**src/rtl/apb_timer_slave_if.sv**
```systemverilog
// APB bus bundle between the AHB-to-APB bridge (master)
// and the timer slave.
interface apb_timer_slave_if;
  logic [2:0]  Pselx;
  logic        Penable;
  logic        Pwrite;
  logic [31:0] Paddr;
  logic [31:0] Pwdata;
  logic [31:0] Prdata;

  modport master (
    output Pselx, Penable, Pwrite,
    output Paddr, Pwdata,
    input  Prdata
  );

  modport slave (
    input  Pselx, Penable, Pwrite,
    input  Paddr, Pwdata,
    output Prdata
  );
endinterface

```
**src/rtl/apb_timer_slave.sv**
```systemverilog
// Zero-wait APB slave around a prescaled 32-bit down-counter timer.
// Define APB_TIMER_IRQ_EN to implement CTRL.ie and the irq output.
module apb_timer_slave #(
  parameter int unsigned PSEL_IDX = 0
) (
  input  logic             Hclk,
  input  logic             Hreset,
  apb_timer_slave_if.slave bus,
  output logic             irq
);
  typedef enum logic [1:0] {
    IDLE,
    SETUP,
    ACCESS
  } state_e;

  state_e      state_q;
  logic        en_q, en_d;
  logic        rld_q, rld_d;
  logic        ie_q, ie_d;
  logic        exp_q, exp_d;
  logic        perr_q, perr_d;
  logic        irq_q;
  logic [7:0]  presc_q, presc_d;
  logic [7:0]  psc_q, psc_d;
  logic [31:0] load_q, load_d;
  logic [31:0] val_q, val_d;
  logic [31:0] rdata_q, rdata_d;
  logic [31:0] rmux;

  logic sel, acc, wr, rd, perr_set;
  logic wr_ctrl, wr_load, wr_stat;
  logic tick, tick_ok, exp_set;
  logic unused;

  assign sel      = bus.Pselx[PSEL_IDX];
  assign acc      = (state_q == SETUP) & sel & bus.Penable;
  assign wr       = acc & bus.Pwrite;
  assign rd       = acc & ~bus.Pwrite;
  assign perr_set = (state_q == IDLE) & sel & bus.Penable;

  assign wr_ctrl = wr & (bus.Paddr[3:2] == 2'd0);
  assign wr_load = wr & (bus.Paddr[3:2] == 2'd1);
  assign wr_stat = wr & (bus.Paddr[3:2] == 2'd3);

  assign tick    = en_q & (psc_q == presc_q);
  // turning the timer off in the tick cycle swallows that tick
  assign tick_ok = tick & ~(wr_ctrl & ~bus.Pwdata[0]);
  assign exp_set = tick_ok & (val_q == 32'd0);

  always_comb begin
    rmux = 32'd0;
    unique case (bus.Paddr[3:2])
      2'd0: rmux = {16'd0, presc_q, 5'd0, ie_q, rld_q, en_q};
      2'd1: rmux = load_q;
      2'd2: rmux = val_q;
      2'd3: rmux = {30'd0, perr_q, exp_q};
    endcase
  end

  always_comb begin
    en_d    = en_q;
    rld_d   = rld_q;
    ie_d    = ie_q;
    presc_d = presc_q;
    load_d  = load_q;
    val_d   = val_q;
    psc_d   = (en_q & ~tick) ? psc_q + 8'd1 : 8'd0;
    if (tick_ok) begin
      if (val_q != 32'd0) val_d = val_q - 32'd1;
      else if (rld_q)     val_d = load_q;
      else                en_d  = 1'b0;
    end
    if (wr_ctrl) begin
      en_d    = bus.Pwdata[0];
      rld_d   = bus.Pwdata[1];
      presc_d = bus.Pwdata[15:8];
      psc_d   = 8'd0;
`ifdef APB_TIMER_IRQ_EN
      ie_d    = bus.Pwdata[2];
`endif
    end
    if (wr_load) begin
      load_d = bus.Pwdata;
      val_d  = bus.Pwdata;
    end
    // clear first, so a coincident hardware set wins
    exp_d   = exp_set | (exp_q & ~(wr_stat & bus.Pwdata[0]));
    perr_d  = perr_set | (perr_q & ~(wr_stat & bus.Pwdata[1]));
    rdata_d = rd ? rmux : rdata_q;
  end

  always_ff @(posedge Hclk) begin
    if (Hreset) begin
      state_q <= IDLE;
      en_q    <= 1'b0;
      rld_q   <= 1'b0;
      ie_q    <= 1'b0;
      exp_q   <= 1'b0;
      perr_q  <= 1'b0;
      irq_q   <= 1'b0;
      presc_q <= 8'd0;
      psc_q   <= 8'd0;
      load_q  <= 32'd0;
      val_q   <= 32'd0;
      rdata_q <= 32'd0;
    end else begin
      unique case (state_q)
        IDLE:    state_q <= (sel & ~bus.Penable) ? SETUP : IDLE;
        SETUP:   state_q <= ACCESS;
        ACCESS:  state_q <= (sel & ~bus.Penable) ? SETUP : IDLE;
        default: state_q <= IDLE;
      endcase
      en_q    <= en_d;
      rld_q   <= rld_d;
      ie_q    <= ie_d;
      exp_q   <= exp_d;
      perr_q  <= perr_d;
      irq_q   <= exp_q & ie_q;
      presc_q <= presc_d;
      psc_q   <= psc_d;
      load_q  <= load_d;
      val_q   <= val_d;
      rdata_q <= rdata_d;
    end
  end

  assign bus.Prdata = rdata_q;
  assign irq        = irq_q;
  assign unused     = ^{bus.Pselx, bus.Paddr, bus.Pwdata};
endmodule

```
**src/flat_wrapper.sv**
```systemverilog
// flat-port wrapper written by rule: the top's interface ports become plain ports
module apb_timer_slave_flat 
#(
  parameter int unsigned PSEL_IDX = 0
)
  (Hclk, Hreset, irq, bus_Pselx, bus_Penable, bus_Pwrite, bus_Paddr, bus_Pwdata, bus_Prdata);
  apb_timer_slave_if bus_i ();
  input  logic Hclk;
  input  logic Hreset;
  output logic irq;
  input wire logic [$bits(bus_i.Pselx)-1:0] bus_Pselx;
  input wire logic [$bits(bus_i.Penable)-1:0] bus_Penable;
  input wire logic [$bits(bus_i.Pwrite)-1:0] bus_Pwrite;
  input wire logic [$bits(bus_i.Paddr)-1:0] bus_Paddr;
  input wire logic [$bits(bus_i.Pwdata)-1:0] bus_Pwdata;
  output wire logic [$bits(bus_i.Prdata)-1:0] bus_Prdata;
  assign bus_i.Pselx = bus_Pselx;
  assign bus_i.Penable = bus_Penable;
  assign bus_i.Pwrite = bus_Pwrite;
  assign bus_i.Paddr = bus_Paddr;
  assign bus_i.Pwdata = bus_Pwdata;
  assign bus_Prdata = bus_i.Prdata;
  apb_timer_slave #(.PSEL_IDX(PSEL_IDX)) u_core (.Hclk(Hclk), .Hreset(Hreset), .bus(bus_i), .irq(irq));
endmodule
```
**config.mk**
```make
export PLATFORM = asap7
export DESIGN_NAME = apb_timer_slave_flat
export DESIGN_NICKNAME = d
export VERILOG_FILES = /design/src/rtl/apb_timer_slave_if.sv /design/src/rtl/apb_timer_slave.sv /design/src/flat_wrapper.sv
export SDC_FILE = /design/constraint.sdc
export NUM_CORES = 1
export LEC_CHECK = 0
export ABC_CLOCK_PERIOD_IN_PS = 330
export BUFFER_PORTS_ARGS = -buffer_cell BUFx2_ASAP7_75t_R
export CAP_MARGIN = 0
export CORE_MARGIN = 1.2
export CORE_UTILIZATION = 33
export CORNER = BC
export DETAILED_ROUTE_END_ITERATION = 7
export GPL_TIMING_DRIVEN = 0
export HOLD_SLACK_MARGIN = 12.0
export PLACE_DENSITY = 0.54
export RECOVER_POWER = 100
export SYNTH_ARGS = -nofsm -noshare
export SYNTH_HDL_FRONTEND = slang
export SYNTH_SLANG_ARGS = --single-unit
```
**constraint.sdc**
```tcl
# times in ps, capacitances in fF
create_clock -name Hclk -period 330 [get_ports Hclk]
set_clock_uncertainty 15 [all_clocks]
set_input_delay 66 -clock Hclk [delete_from_list [all_inputs] [get_ports Hclk]]
set_output_delay 66 -clock Hclk [all_outputs]
set_load 1 [all_outputs]
```
**Word-level counts from Yosys, hierarchy flattened**

Cells that the tools add are included.

- Register bits: 118
- Bits of input ports: 71
- Output and inout bits: 33

- Add/sub/neg operators: 2
- Eq/ne operators: 8
- Multiplexer cells: 11
- Bitwise gates (word level): 29
- Reductions and logical operators: 11

Operators by type and width:

| operator | count |
|---|---|
| $mux W32 | 4 |
| $pmux W32 S4 | 1 |
| $logic_not A32 Y1 | 1 |
| $reduce_bool A32 Y1 | 1 |
| $sub A32 B1 Y32 const B | 1 |
| $and A1 B1 Y1 | 19 |
| $add A8 B1 Y8 const B | 1 |
| $eq A8 B8 Y1 | 1 |
| $not A1 Y1 | 8 |
| $eq A2 B2 Y1 const B | 3 |
| $mux W1 | 5 |
| $eq A2 B1 Y1 const B | 2 |
| $logic_not A2 Y1 | 2 |
| $pmux W2 S2 | 1 |
| $reduce_bool A2 Y1 | 2 |
| $reduce_and A3 Y1 | 1 |
| $reduce_bool A3 Y1 | 1 |
| $reduce_or A3 Y1 | 1 |
| $ne A2 B1 Y1 const B | 1 |
| $ne A2 B2 Y1 const B | 1 |
| $or A1 B1 Y1 | 2 |
| $reduce_and A2 Y1 | 1 |
| $reduce_or A2 Y1 | 1 |

**Longest topological paths before layout**

Gate-level depths: netlist (run 1).

- Depth after elaboration: 10
- Mapped depth: 9

**Worst setup path before layout (run 1)**

Ideal clock, no wire load.

- Path type: input to register
- Start: in bus_Paddr[3]
- End: reg u_core.val_q[12]
- Library setup time: 15.2 ps
- Data arrival time: 237.6 ps
- Required time: 299.8 ps
- Path slack: 62.2 ps
- Stages on the path: 9
- Buffers on the path: 3
- Cells stage by stage: BUFx2 -> INVx1 -> AND2x2 -> NAND2x1 -> BUFx2 -> BUFx2 -> OAI21x1 -> AO21x1 -> OAI21x1

- Longest elaborated chain between the ends: 7

Ends and longest elaborated chain:

| what | RTL line | text |
|---|---|---|
| start, declared | flat_wrapper.sv:14 | `input wire logic [$bits(bus_i.Paddr)-1:0] bus_Paddr;` |
| $logic_not A2 Y1 | apb_timer_slave.sv:42 | `assign wr_ctrl = wr & (bus.Paddr[3:2] == 2'd0);` |
| $and A1 B1 Y1 | apb_timer_slave.sv:42 |  |
| $and A1 B1 Y1 | apb_timer_slave.sv:48 | `assign tick_ok = tick & ~(wr_ctrl & ~bus.Pwdata[0]);` |
| $not A1 Y1 | apb_timer_slave.sv:48 |  |
| $and A1 B1 Y1 | apb_timer_slave.sv:48 |  |
| $reduce_bool A2 Y1 (no source line) | n/a |  |
| $reduce_and A2 Y1 (no source line) | n/a |  |
| end signal, assigned | apb_timer_slave.sv:123 | `val_q <= val_d;` |
| end, declared | apb_timer_slave.sv:27 | `logic [31:0] val_q, val_d;` |

Parallel ways exist; a longest one is shown, timed or not.
A chain may end at the register's enable or synchronous reset.

**Worst setup path after layout (run 1)**

- Start: reg u_core.val_q[1]
- End: reg u_core.val_q[12]

- Longest elaborated chain between the ends: 4

Ends and longest elaborated chain:

| what | RTL line | text |
|---|---|---|
| $sub A32 B1 Y32 / $reduce_bool A32 Y1 (equally long branches) | apb_timer_slave.sv:70 | `if (val_q != 32'd0) val_d = val_q - 32'd1;` |
| $mux W32 | apb_timer_slave.sv:70 |  |
| $mux W32 | apb_timer_slave.sv:69 | `if (tick_ok) begin` |
| $mux W32 | apb_timer_slave.sv:83 | `if (wr_load) begin` |

Parallel ways exist; a longest one is shown, timed or not. The select of a mux whose other input is x is not followed.

==> run metrics, run 1 <==
outcome=completed; num rows=63; RR Endpoint=u_core.val_q[12]; max-slew violation count=0; cell count of the worst reg-to-reg path=8; CP max-delay cell=DFFHQNx1; Post-Synthesis Net Count=approximately 800; Pint=around 0.0011 W; register area share after synthesis=35.2%; Tcrit/Tclk final=a little over nine tenths; most area-consuming cells after synthesis=DFFHQNx1 35%, OA211x2 7.2%, AOI211x1 7.0%; CTS tree=done; worst hold path depth=4; post-synthesis cell count=727; Clock Pin Slew Worst Setup and Hold Paths=roughly 11 ps; Ant. Diodes=0; fraction of layout cells with a size suffix above 1=39.2%; critical path class=flop to flop; Final min period=about 310 ps; Total Wirelength=around 2800 µm; adder-cell share of the synthesized area=0%; number of vias per cell=slightly below 8; Cell Area, Synth=just under 100 µm²; clock sinks=118; largest family of logic cells by synthesized area=compound AO/OA/AOI/OAI gates; RSZ-0062 raised after global routing=false; pin count of the biggest net entering global routing=17; simple-gate share of the synthesized area=approximately 22%; FF-to-FF Start=u_core.val_q[1]; post-synthesis xor/xnor area fraction=under 10%; Unique masters post-synth=41; die area=approximately 380 µm²; Worst-Skew Late Latency=64 ps; DP Cell Count=between 900 and 1000; initial DRC count=between 150 and 200; switching power of the nets=between 0.0003 and 0.0004 W; Tot GR Track Use=under 10%; total number of vias=around 7600; Setup-failing EPs final=0; setup TNS=0 ps; non-filler cells, final=a little under 1000; first-pass GRT wire length=4040 µm; IO Pins=~100; CTS Hold Bufs=30; top cell type's share of synthesized area=a little over a third; data arrival time of the worst path=approximately 350 ps; worst-path maximum fanout=10; core area=291 µm²; Area Overhead vs Synth=16.8%; WP data required=368 ps; crit-path cells=AND4x1 > AND2x4 > AND4x1 > AOI211x1 > BUFx6f > BUFx6f > OR4x1 > OAI21x1; Crit path largest cell delay=approximately 57 ps; Max-cap violations=0; Lkg Pwr=75.3 nW; logic gate share of total power=a little under a tenth; Top FF cell, synth=DFFHQNx1; post-CTS setup buffer count=0; Post-Syn Area per Cell=0.134 µm²; DRT Pass-1 Iters=3; post-synth top area cell=DFFHQNx1; Final nets=between 900 and 1000; Power Dens Cells=around 12000 nW/µm²; share of total power in the clock network=50.8%; headroom to the max-slew limit=77.2%; compound-gate portion of the synthesized area=~31%; switch share=between 20% and 30%; CTS Buf Count=17; DP Wirelength=~2000 µm; R2R setup slack=20 ps; hold endpoint=u_core.load_q[28]; Worst Tran Pin Value=72.9 ps; Port Buf Inserts=a little under 70; H-tree depth=4; Overflow after GRT=0; Max Clock Freq=around 3.2 GHz; CTS resizes=0; min-delay src=bus_Pwdata[28]; Starting Density=between 30% and 40%; vias in the first global route=6692; GP Congestion=approximately 0.58; Hold WS=between 10 and 15 ps; final hold vios=0; Seq pwr share=about two fifths; Yosys warning total=1; Die X=19.6 µm; die height=between 15 and 20 µm; maximum VDD drop=just over 4 mV; Antenna Violating Nets Remaining=0; Critical Path Start Type=flop; Yosys reg bits=between 100 and 150; Clock Tree Buf Depth=2; HP Class=input port to flop; wire per inst=2.84 µm; Residual DRC=0; CTS Root Cell=BUFx4; Post-synth ARST share=0%; CP endpoint kind=flop
==> metrics by stage <==
stage | util, % | area, µm² | total power (W) | worst slack [ps]
6_report | 39.2 | 114 | 0.00138 | 20.3
4_1_cts | 39.2 | 114 | 0.00138 | 35.1
3_5_place_dp | 36.5 | 106 | 0.000687 | 20.0
3_3_place_gp | 36.5 | 106 | 0.000686 | 19.9
5_1_grt | 39.2 | 114 | 0.00140 | 14.6
2_1_floorplan | - | 97.7 | 0.000655 | 62.2
==> metal layers <==
| layer | vias to the layer above | track usage (%) | wire length, µm | share of wire (%) |
|---|---|---|---|---|
| M1 | 2883 | - | - | - |
| M2 | 4232 | 21.1 | 1200 | 43 |
| M3 | 459 | 16.4 | 1280 | 46 |
| M4 | 68 | 2.77 | 237 | 8.5 |
| M5 | 0 | 2.18 | 67 | 2.4 |
| M6 | 0 | 0 | 0 | 0 |
| M7 | - | 0 | 0 | 0 |
==> state kept, by name, indices dropped and copies added (netlist names) <==
name and cells:
u_core.bus.Prdata 32, u_core.load_q 32, u_core.val_q 32, u_core.presc_q 8, u_core.psc_q 8, u_core.state_q 2, u_core.en_q 1, u_core.exp_q 1
u_core.perr_q 1, u_core.rld_q 1
==> cell families (layout without fill, tap and decap cells) <==
family / count (synthesis) / count (layout)
AND/OR/NAND/NOR: 231 / 231
XOR/XNOR: 25 / 25
buffers and inverters: 124 / 252
other: 1 / 1
flip-flops: 118 / 118
AO/OA/AOI/OAI: 228 / 228
==> cell usage in the layout, fill, tap and decap left out, types with 7 or more instances in the layout <==
cell / instances
AND2x2: 21
AND3x1: 33
AND4x1: 23
AND5x1: 11
AO21x1: 35
AOI211x1: 39
AOI21x1: 12
AOI221x1: 17
BUFx10: 16
BUFx2: 151
DFFHQNx1: 118
INVx1: 66
NAND2x1: 50
NOR2x1: 28
OA211x2: 60
OA21x2: 22
OAI21x1: 13
OR3x1: 44
XNOR2x2: 7
XOR2x2: 18
==> worst max-delay path: cells and delay by family (launching register included) <==
kind	cells	cell delay, ps
DFF	1	57
and+or+nand+nor	4	139
AOI/OAI and AO/OA	2	35
buffers and inverters	2	42
==> how the worst max path moves through the flow <==
stage	start	to	slack, ps	cells past startpoint
floorplan	bus_Paddr[3]	u_core.val_q[12]	62	9
global placement	bus_Paddr[3]	u_core.val_q[12]	20	9
detailed placement	bus_Paddr[3]	u_core.val_q[12]	20	9
CTS	u_core.val_q[1]	u_core.val_q[12]	35	8
global route	u_core.val_q[1]	u_core.val_q[30]	15	7
finish	u_core.val_q[1]	u_core.val_q[12]	20	8
==> cell type report <==
class	instances	area, µm²
sequential	118	34.4
tie	1	0.0437
multi-input combinational	484	55.8
clock buffer	26	5.37
clock inverter	4	0.292
timing repair buffer	98	7.14
inverter	66	2.89
fill	1446	177
tap	126	3.67
buffer	58	4.52
==> synthesized netlist by cell type (2+ instances only) <==
master and count:
AND2x4 2, AND5x1 11, BUFx3 4, AO31x2 3
AOI211x1 39, XOR2x2 18, AOI221x1 17, AO221x1 5
BUFx6f 3, INVx1 66, NAND2x1 50, AND2x2 21
AO22x1 3, NOR2x1 28, OA22x2 5, XNOR2x2 7
AND3x1 33, OR5x1 2, BUFx4f 2, AO21x1 35
AO211x2 2, BUFx2 49, AOI22x1 3, OR4x1 6
OA21x2 22, AOI21x1 12, OAI21x1 13, NAND3x1 4
AND4x1 22, OA211x2 60, OR3x1 44, AO32x1 5
OR2x2 6, DFFHQNx1 118
==> power groups by stage <==
stage          sequential (W)  combinational [W]  clock [W]
6_report             0.000549           0.000129   0.000701
5_1_grt              0.000549           0.000134   0.000722
4_1_cts              0.000549           0.000129   0.000704
3_5_place_dp         0.000565           0.000121          0
3_3_place_gp         0.000565           0.000121          0
2_1_floorplan        0.000565          0.0000899          0
Note: power is estimated with default switching activity, not from simulation.
==> run 2: changes to the inputs <==
Settings changed: CORE_UTILIZATION 33 to 45, PLACE_DENSITY 0.54 to 0.68.
==> run 2 against run 1 <==
Maximum frequency rose by 0.53%. Sequential cell count did not move. Sequential power barely moved. Sequential share of layout area rose by 0.25 points. Critical path type unchanged. Critical endpoint unchanged.
==> run metrics, run 2 (synthesized netlist as in run 1, its figures left out) <==
outcome=completed; CTS Buf Count=17 (unchanged); Max Clock Freq=3.25 GHz (+0.53%); logic gate share of total power=9.5% (about the same); Worst-Skew Late Latency=63 ps (about the same); Ant. Diodes=0 (unchanged); Sequential Area=34.4 µm² (unchanged); Lkg Pwr=74.9 nW (-0.55%); switching power of the nets=0.000308 W (-2.1%); critical path class=flop to flop; pin count of the biggest net entering global routing=17 (unchanged); CTS resizes=0 (unchanged); max-slew violation count=0 (unchanged); Antenna Violating Nets Remaining=0 (unchanged); Filler cells=1066 (-26%); RSZ-0062 raised after global routing=false; Final min period=308 ps (-1.62 ps); Critical Path Start Type=flop; Seq pwr share=40.9% (+1.1 points); Power Dens Cells=11900 nW/µm² (-1.7%); most common cell after layout, fill and taps aside=BUFx2; data arrival time of the worst path=345 ps (-3 ps); Max-cap violations=0 (unchanged); Clock Tree Buf Depth=2 (unchanged); setup TNS=0 ps (unchanged); H-tree depth=4 (unchanged); number of vias per cell=8.21 (+5.4%); WL M3=1240 µm (-3.4%); GP Congestion=0.610 (+5.1%); die height=17.1 µm (-13%); final hold vios=0 (unchanged); wl on M2=996 µm (-17%); Pint=0.00104 W (-2.7%); Setup-failing EPs final=0 (unchanged); most frequent cells in the layout=147 x BUFx2, 118 x DFFHQNx1, 66 x INVx1, 60 x OA211x2, 50 x NAND2x1; maximum VDD drop=3.66 mV (-11%); switch share=22.9% (+0.11 points); pre-CTS setup slack=23.0 ps (+3.00 ps); Residual DRC=0 (unchanged); DRT Pass-1 Iters=4 (+1); worst-path maximum fanout=10 (unchanged); Total Wirelength=2630 µm (-5.7%); total number of vias=7887 (+3.2%); Starting Density=45.6% (+12 points); CP endpoint kind=flop; Die X=17.1 µm (-13%); Area Overhead vs Synth=15.8%; num rows=54 (-14%); Tot GR Track Use=10.6% (+1.9 points); Overflow after GRT=0 (unchanged); final worst setup slack=22.0 ps (+1.62 ps); initial DRC count=267 (+67%); first-pass GRT wire length=3940 µm (-2.4%); vias in the first global route=7101 (+6.1%); HP Class=input port to flop; WP data required=367 ps (about the same); area taken by multi-input logic gates=55.7 µm² (-0.21%); headroom to the max-slew limit=77.8% (+0.60 points); Tcrit/Tclk final=93.3% (-0.49 points); Port Buf Inserts=68 (unchanged); Final nets=913 (-0.22%); core area=214 µm² (-26%); fraction of layout cells with a size suffix above 1=39.0% (-0.14 points); M4 routed WL=322 µm (+36%); CTS tree=done; die area=294 µm² (-24%); Worst Tran Pin Value=71.0 ps (-1.92 ps); DP Wirelength=1920 µm (-4.4%); CTS Root Cell=BUFx4; wire per inst=2.73 µm (-3.7%); clock sinks=118 (unchanged); IO Pins=104 (unchanged); Clock Pin Slew Worst Setup and Hold Paths=11 ps (about the same); share of total power in the clock network=49.7% (-1.1 points)
run 2: changes by cell type in the layout (fill, tap and decap cells not counted):
cell / delta
BUFx2: -4
AND2x2: +2
AND2x4: -2
BUFx12: -2
BUFx3: +2
BUFx4f: +2
INVx3: -1
INVx6: +1
run 2: worst paths after layout:
path / from / to / slack, ps / depth (start not counted)
worst min register to register: u_core.load_q[30] / u_core.load_q[30] / 24 / 1
worst max-delay path: u_core.val_q[1] / u_core.val_q[12] / 22 / 8
worst max register to register: u_core.val_q[1] / u_core.val_q[12] / 22 / 8
worst min-delay path: bus_Pwdata[0] / u_core.exp_q / 14 / 3
run 2: routing by layer:
layer	GRT usage [%]	vias up	part of all wire [%]
M2	25.6	4245	38
M4	2.89	85	12
M6	0	0	0
M7	0	-	0
M5	2.67	0	2.7
M1	-	2879	-
M3	20.5	678	47
run 2: layout make-up:
type | instances | area share [%]
sequential | 118 | 30.4
tie | 1 | 0.0386
multi-input combinational | 484 | 49.2
clock buffer | 26 | 4.50
clock inverter | 4 | 0.296
buffer | 58 | 4.06
timing repair buffer | 96 | 6.18
inverter | 66 | 2.55
tap | 108 | 2.78
run 2: critical path, cell delays in order, from the launching register on:
cell and delay, ps:
DFFHQNx1 54, AND4x1 45, AND2x2 31, AND4x1 40, AOI211x1 29, BUFx6f 23
BUFx6f 18, OR4x1 30, OAI21x1 7
run 2: what timing repair did:
item / in CTS / in global routing
hold buffers: 27 / 1
setup buffers: 0 / 0
hold endpoints to repair: 35 / 1
run 2: power groups by stage:
stage | clock (W) | combinational [W] | sequential (W)
global route | 0.000687 | 0.000132 | 0.000549
finish | 0.000667 | 0.000127 | 0.000549
CTS | 0.000668 | 0.000126 | 0.000549
floorplan | 0 | 0.0000899 | 0.000565
global placement | 0 | 0.000118 | 0.000565
detailed placement | 0 | 0.000119 | 0.000565
run 2: through the flow:
step,area (µm²),utilization (%),hold slack (ps),instances,total power [W]
floorplan,97.7,-,21.4,727,0.000655
global placement,106,49.4,23.4,903,0.000684
detailed placement,106,49.4,23.2,903,0.000684
CTS,113,52.9,12.3,960,0.00134
global route,113,52.8,12.3,961,0.00137
finish,113,52.8,13.9,961,0.00134
==> run 3: changes to the inputs <==
Settings changed: BUFFER_PORTS_ARGS -buffer_cell BUFx2_ASAP7_75t_R to -buffer_cell BUFx4_ASAP7_75t_R.
==> run 3 against run 2 <==
Core utilization up 0.63 points. First-iteration DRC count down 13%. Wire length down 0.30%. Non-clock buffer count down 8. Critical path type unchanged. Largest cell class unchanged.
==> run metrics, run 3 (synthesized netlist as in run 1, its figures left out) <==
initial DRC count=233 (-13%); first-pass GRT wire length=3930 µm (-0.43%); M4 routed WL=300 µm (-6.8%); Total Wirelength=2620 µm (-0.30%); clock sinks=118 (unchanged); num rows=54 (unchanged); Setup-failing EPs final=0 (unchanged); WL M3=1230 µm (-0.24%); critical path class=flop to flop; DRT Pass-1 Iters=4 (unchanged); fraction of layout cells with a size suffix above 1=38.6% (-0.43 points); Die X=17.1 µm (unchanged); Area Overhead vs Synth=17.2%; crit-path cells=AND4x1 > AND2x4 > AND4x1 > AOI211x1 > BUFx2 > BUFx6f > AO21x1 > AOI221x1; setup TNS=0 ps (unchanged); vias in the first global route=7095 (-0.084%); CP delay by family, top=simple AND/OR/NAND/NOR gates; pin count of the biggest net entering global routing=17 (unchanged); CTS tree=done; wire per inst=2.74 µm (+0.32%); Tot GR Track Use=10.5% (-0.061 points); Filler cells=1090 (+2.3%); Residual DRC=0 (unchanged); GP Congestion=0.606 (-0.79%); Tcrit/Tclk final=91.9% (-1.4 points); WP data required=362 ps (-5 ps); final hold vios=0 (unchanged); Design Power=0.00133 W (-1.4%); wl on M2=999 µm (+0.30%); most frequent cells in the layout=118 x DFFHQNx1, 73 x BUFx2, 69 x BUFx4, 66 x INVx1, 60 x OA211x2; Hold WS=14.1 ps (+0.173 ps); Crit path top cell by count=AND4x1; Antenna Violating Nets Remaining=0 (unchanged); die area=294 µm² (unchanged); Overflow after GRT=0 (unchanged); Crit path largest cell delay=54 ps (about the same); headroom to the max-slew limit=78.0% (+0.16 points); CP endpoint kind=flop; CTS Buf Count=17 (unchanged); data arrival time of the worst path=336 ps (-9 ps); Clock Tree Buf Depth=2 (unchanged); max-slew violation count=0 (unchanged); CTS Root Cell=BUFx4; Ant. Diodes=0 (unchanged); total number of vias=7901 (+0.18%); worst-path maximum fanout=10 (unchanged); RSZ-0062 raised after global routing=false; Starting Density=45.6% (unchanged); Worst Tran Pin Value=70.5 ps (-0.524 ps); core area=214 µm² (unchanged); most common cell after layout, fill and taps aside=DFFHQNx1; Clock Pin Slew Worst Setup and Hold Paths=12 ps (about the same); Lkg Pwr=76.5 nW (+2.1%); die height=17.1 µm (unchanged); Worst-Skew Late Latency=65 ps (+2 ps); outcome=completed; maximum VDD drop=3.41 mV (-6.9%); CP max-delay cell=DFFHQNx1; IO Pins=104 (unchanged); HP Class=input port to flop; post-CTS setup buffer count=0 (unchanged); Max Clock Freq=3.30 GHz (+1.6%); Max-cap violations=0 (unchanged); DP Wirelength=1920 µm (about the same); Power Dens Cells=11600 nW/µm² (-2.5%); H-tree depth=4 (unchanged); Final min period=303 ps (-4.73 ps); worst path bufs/invs=2 (unchanged); number of vias per cell=8.27 (+0.81%); Critical Path Start Type=flop; Final nets=905 (-0.88%); DR top layer=M5; Port Buf Inserts=68 (unchanged)
run 3: cell types whose count changed in the layout (fill, tap and decap cells not counted), sizes merged:
| cell | change |
|---|---|
| CKINVDC | +1 |
| BUF | -14 |
| INV | +7 |
run 3: timing repair:
action                                 in CTS  in global routing
resized for setup                           0                  0
endpoints found under the hold margin      17                  4
hold buffers                               16                  4
run 3: routing by layer:
metal / track usage [%] / vias to the layer above
M1: - / 2865
M2: 24.6 / 4338
M3: 20.5 / 619
M4: 3.24 / 79
M5: 2.98 / 0
M6: 0 / 0
M7: 0 / -
run 3: final timing paths:
path,startpoint,cells past startpoint,slack [ps],end
worst max-delay path,u_core.val_q[1],8,27,u_core.val_q[13]
worst min-delay path,bus_Pwdata[4],3,14,u_core.val_q[4]
worst max register to register,u_core.val_q[1],8,27,u_core.val_q[13]
worst min register to register,u_core.load_q[9],1,25,u_core.load_q[9]
run 3: report_power, final:
part | switching, W | internal (W) | leakage (nW) | total (W)
Sequential | 0.00000315 | 0.000545 | 19.5 | 0.000549
Combinational | 0.0000669 | 0.0000651 | 52.2 | 0.000132
Clock | 0.000267 | 0.000378 | 4.81 | 0.000645
Total | 0.000337 | 0.000989 | 76.5 | 0.00133
run 3: metrics by stage:
stage                     util (%)  setup WS [ps]  instance area [µm²]  cells
final                         53.5           26.7                  115    955
after global routing          53.5           19.6                  115    955
after CTS                     53.4           43.4                  114    951
after detailed placement      50.3           23.4                  108    903
after global placement        50.3           23.1                  108    903
after floorplan                  -           62.2                 97.7    727
run 3: worst min-delay path: cells and delay by family:
family | cells | cell delay [ps]
buffers and inverters | 1 | 16
AOI/OAI and AO/OA | 1 | 11
and+or+nand+nor | 1 | 11
run 3: layout make-up:
cell class / count / area (µm²) / share of cell area [%]
Multi-Input combinational cell: 484 / 55.7 / 48.7
Sequential cell: 118 / 34.4 / 30.0
Timing Repair Buffer: 88 / 8.40 / 7.33
Buffer: 58 / 4.45 / 3.88
Clock buffer: 20 / 4.16 / 3.63
Tap cell: 108 / 3.15 / 2.75
Inverter: 66 / 2.89 / 2.52
Clock inverter: 12 / 1.30 / 1.13
Tie cell: 1 / 0.0437 / 0.0382
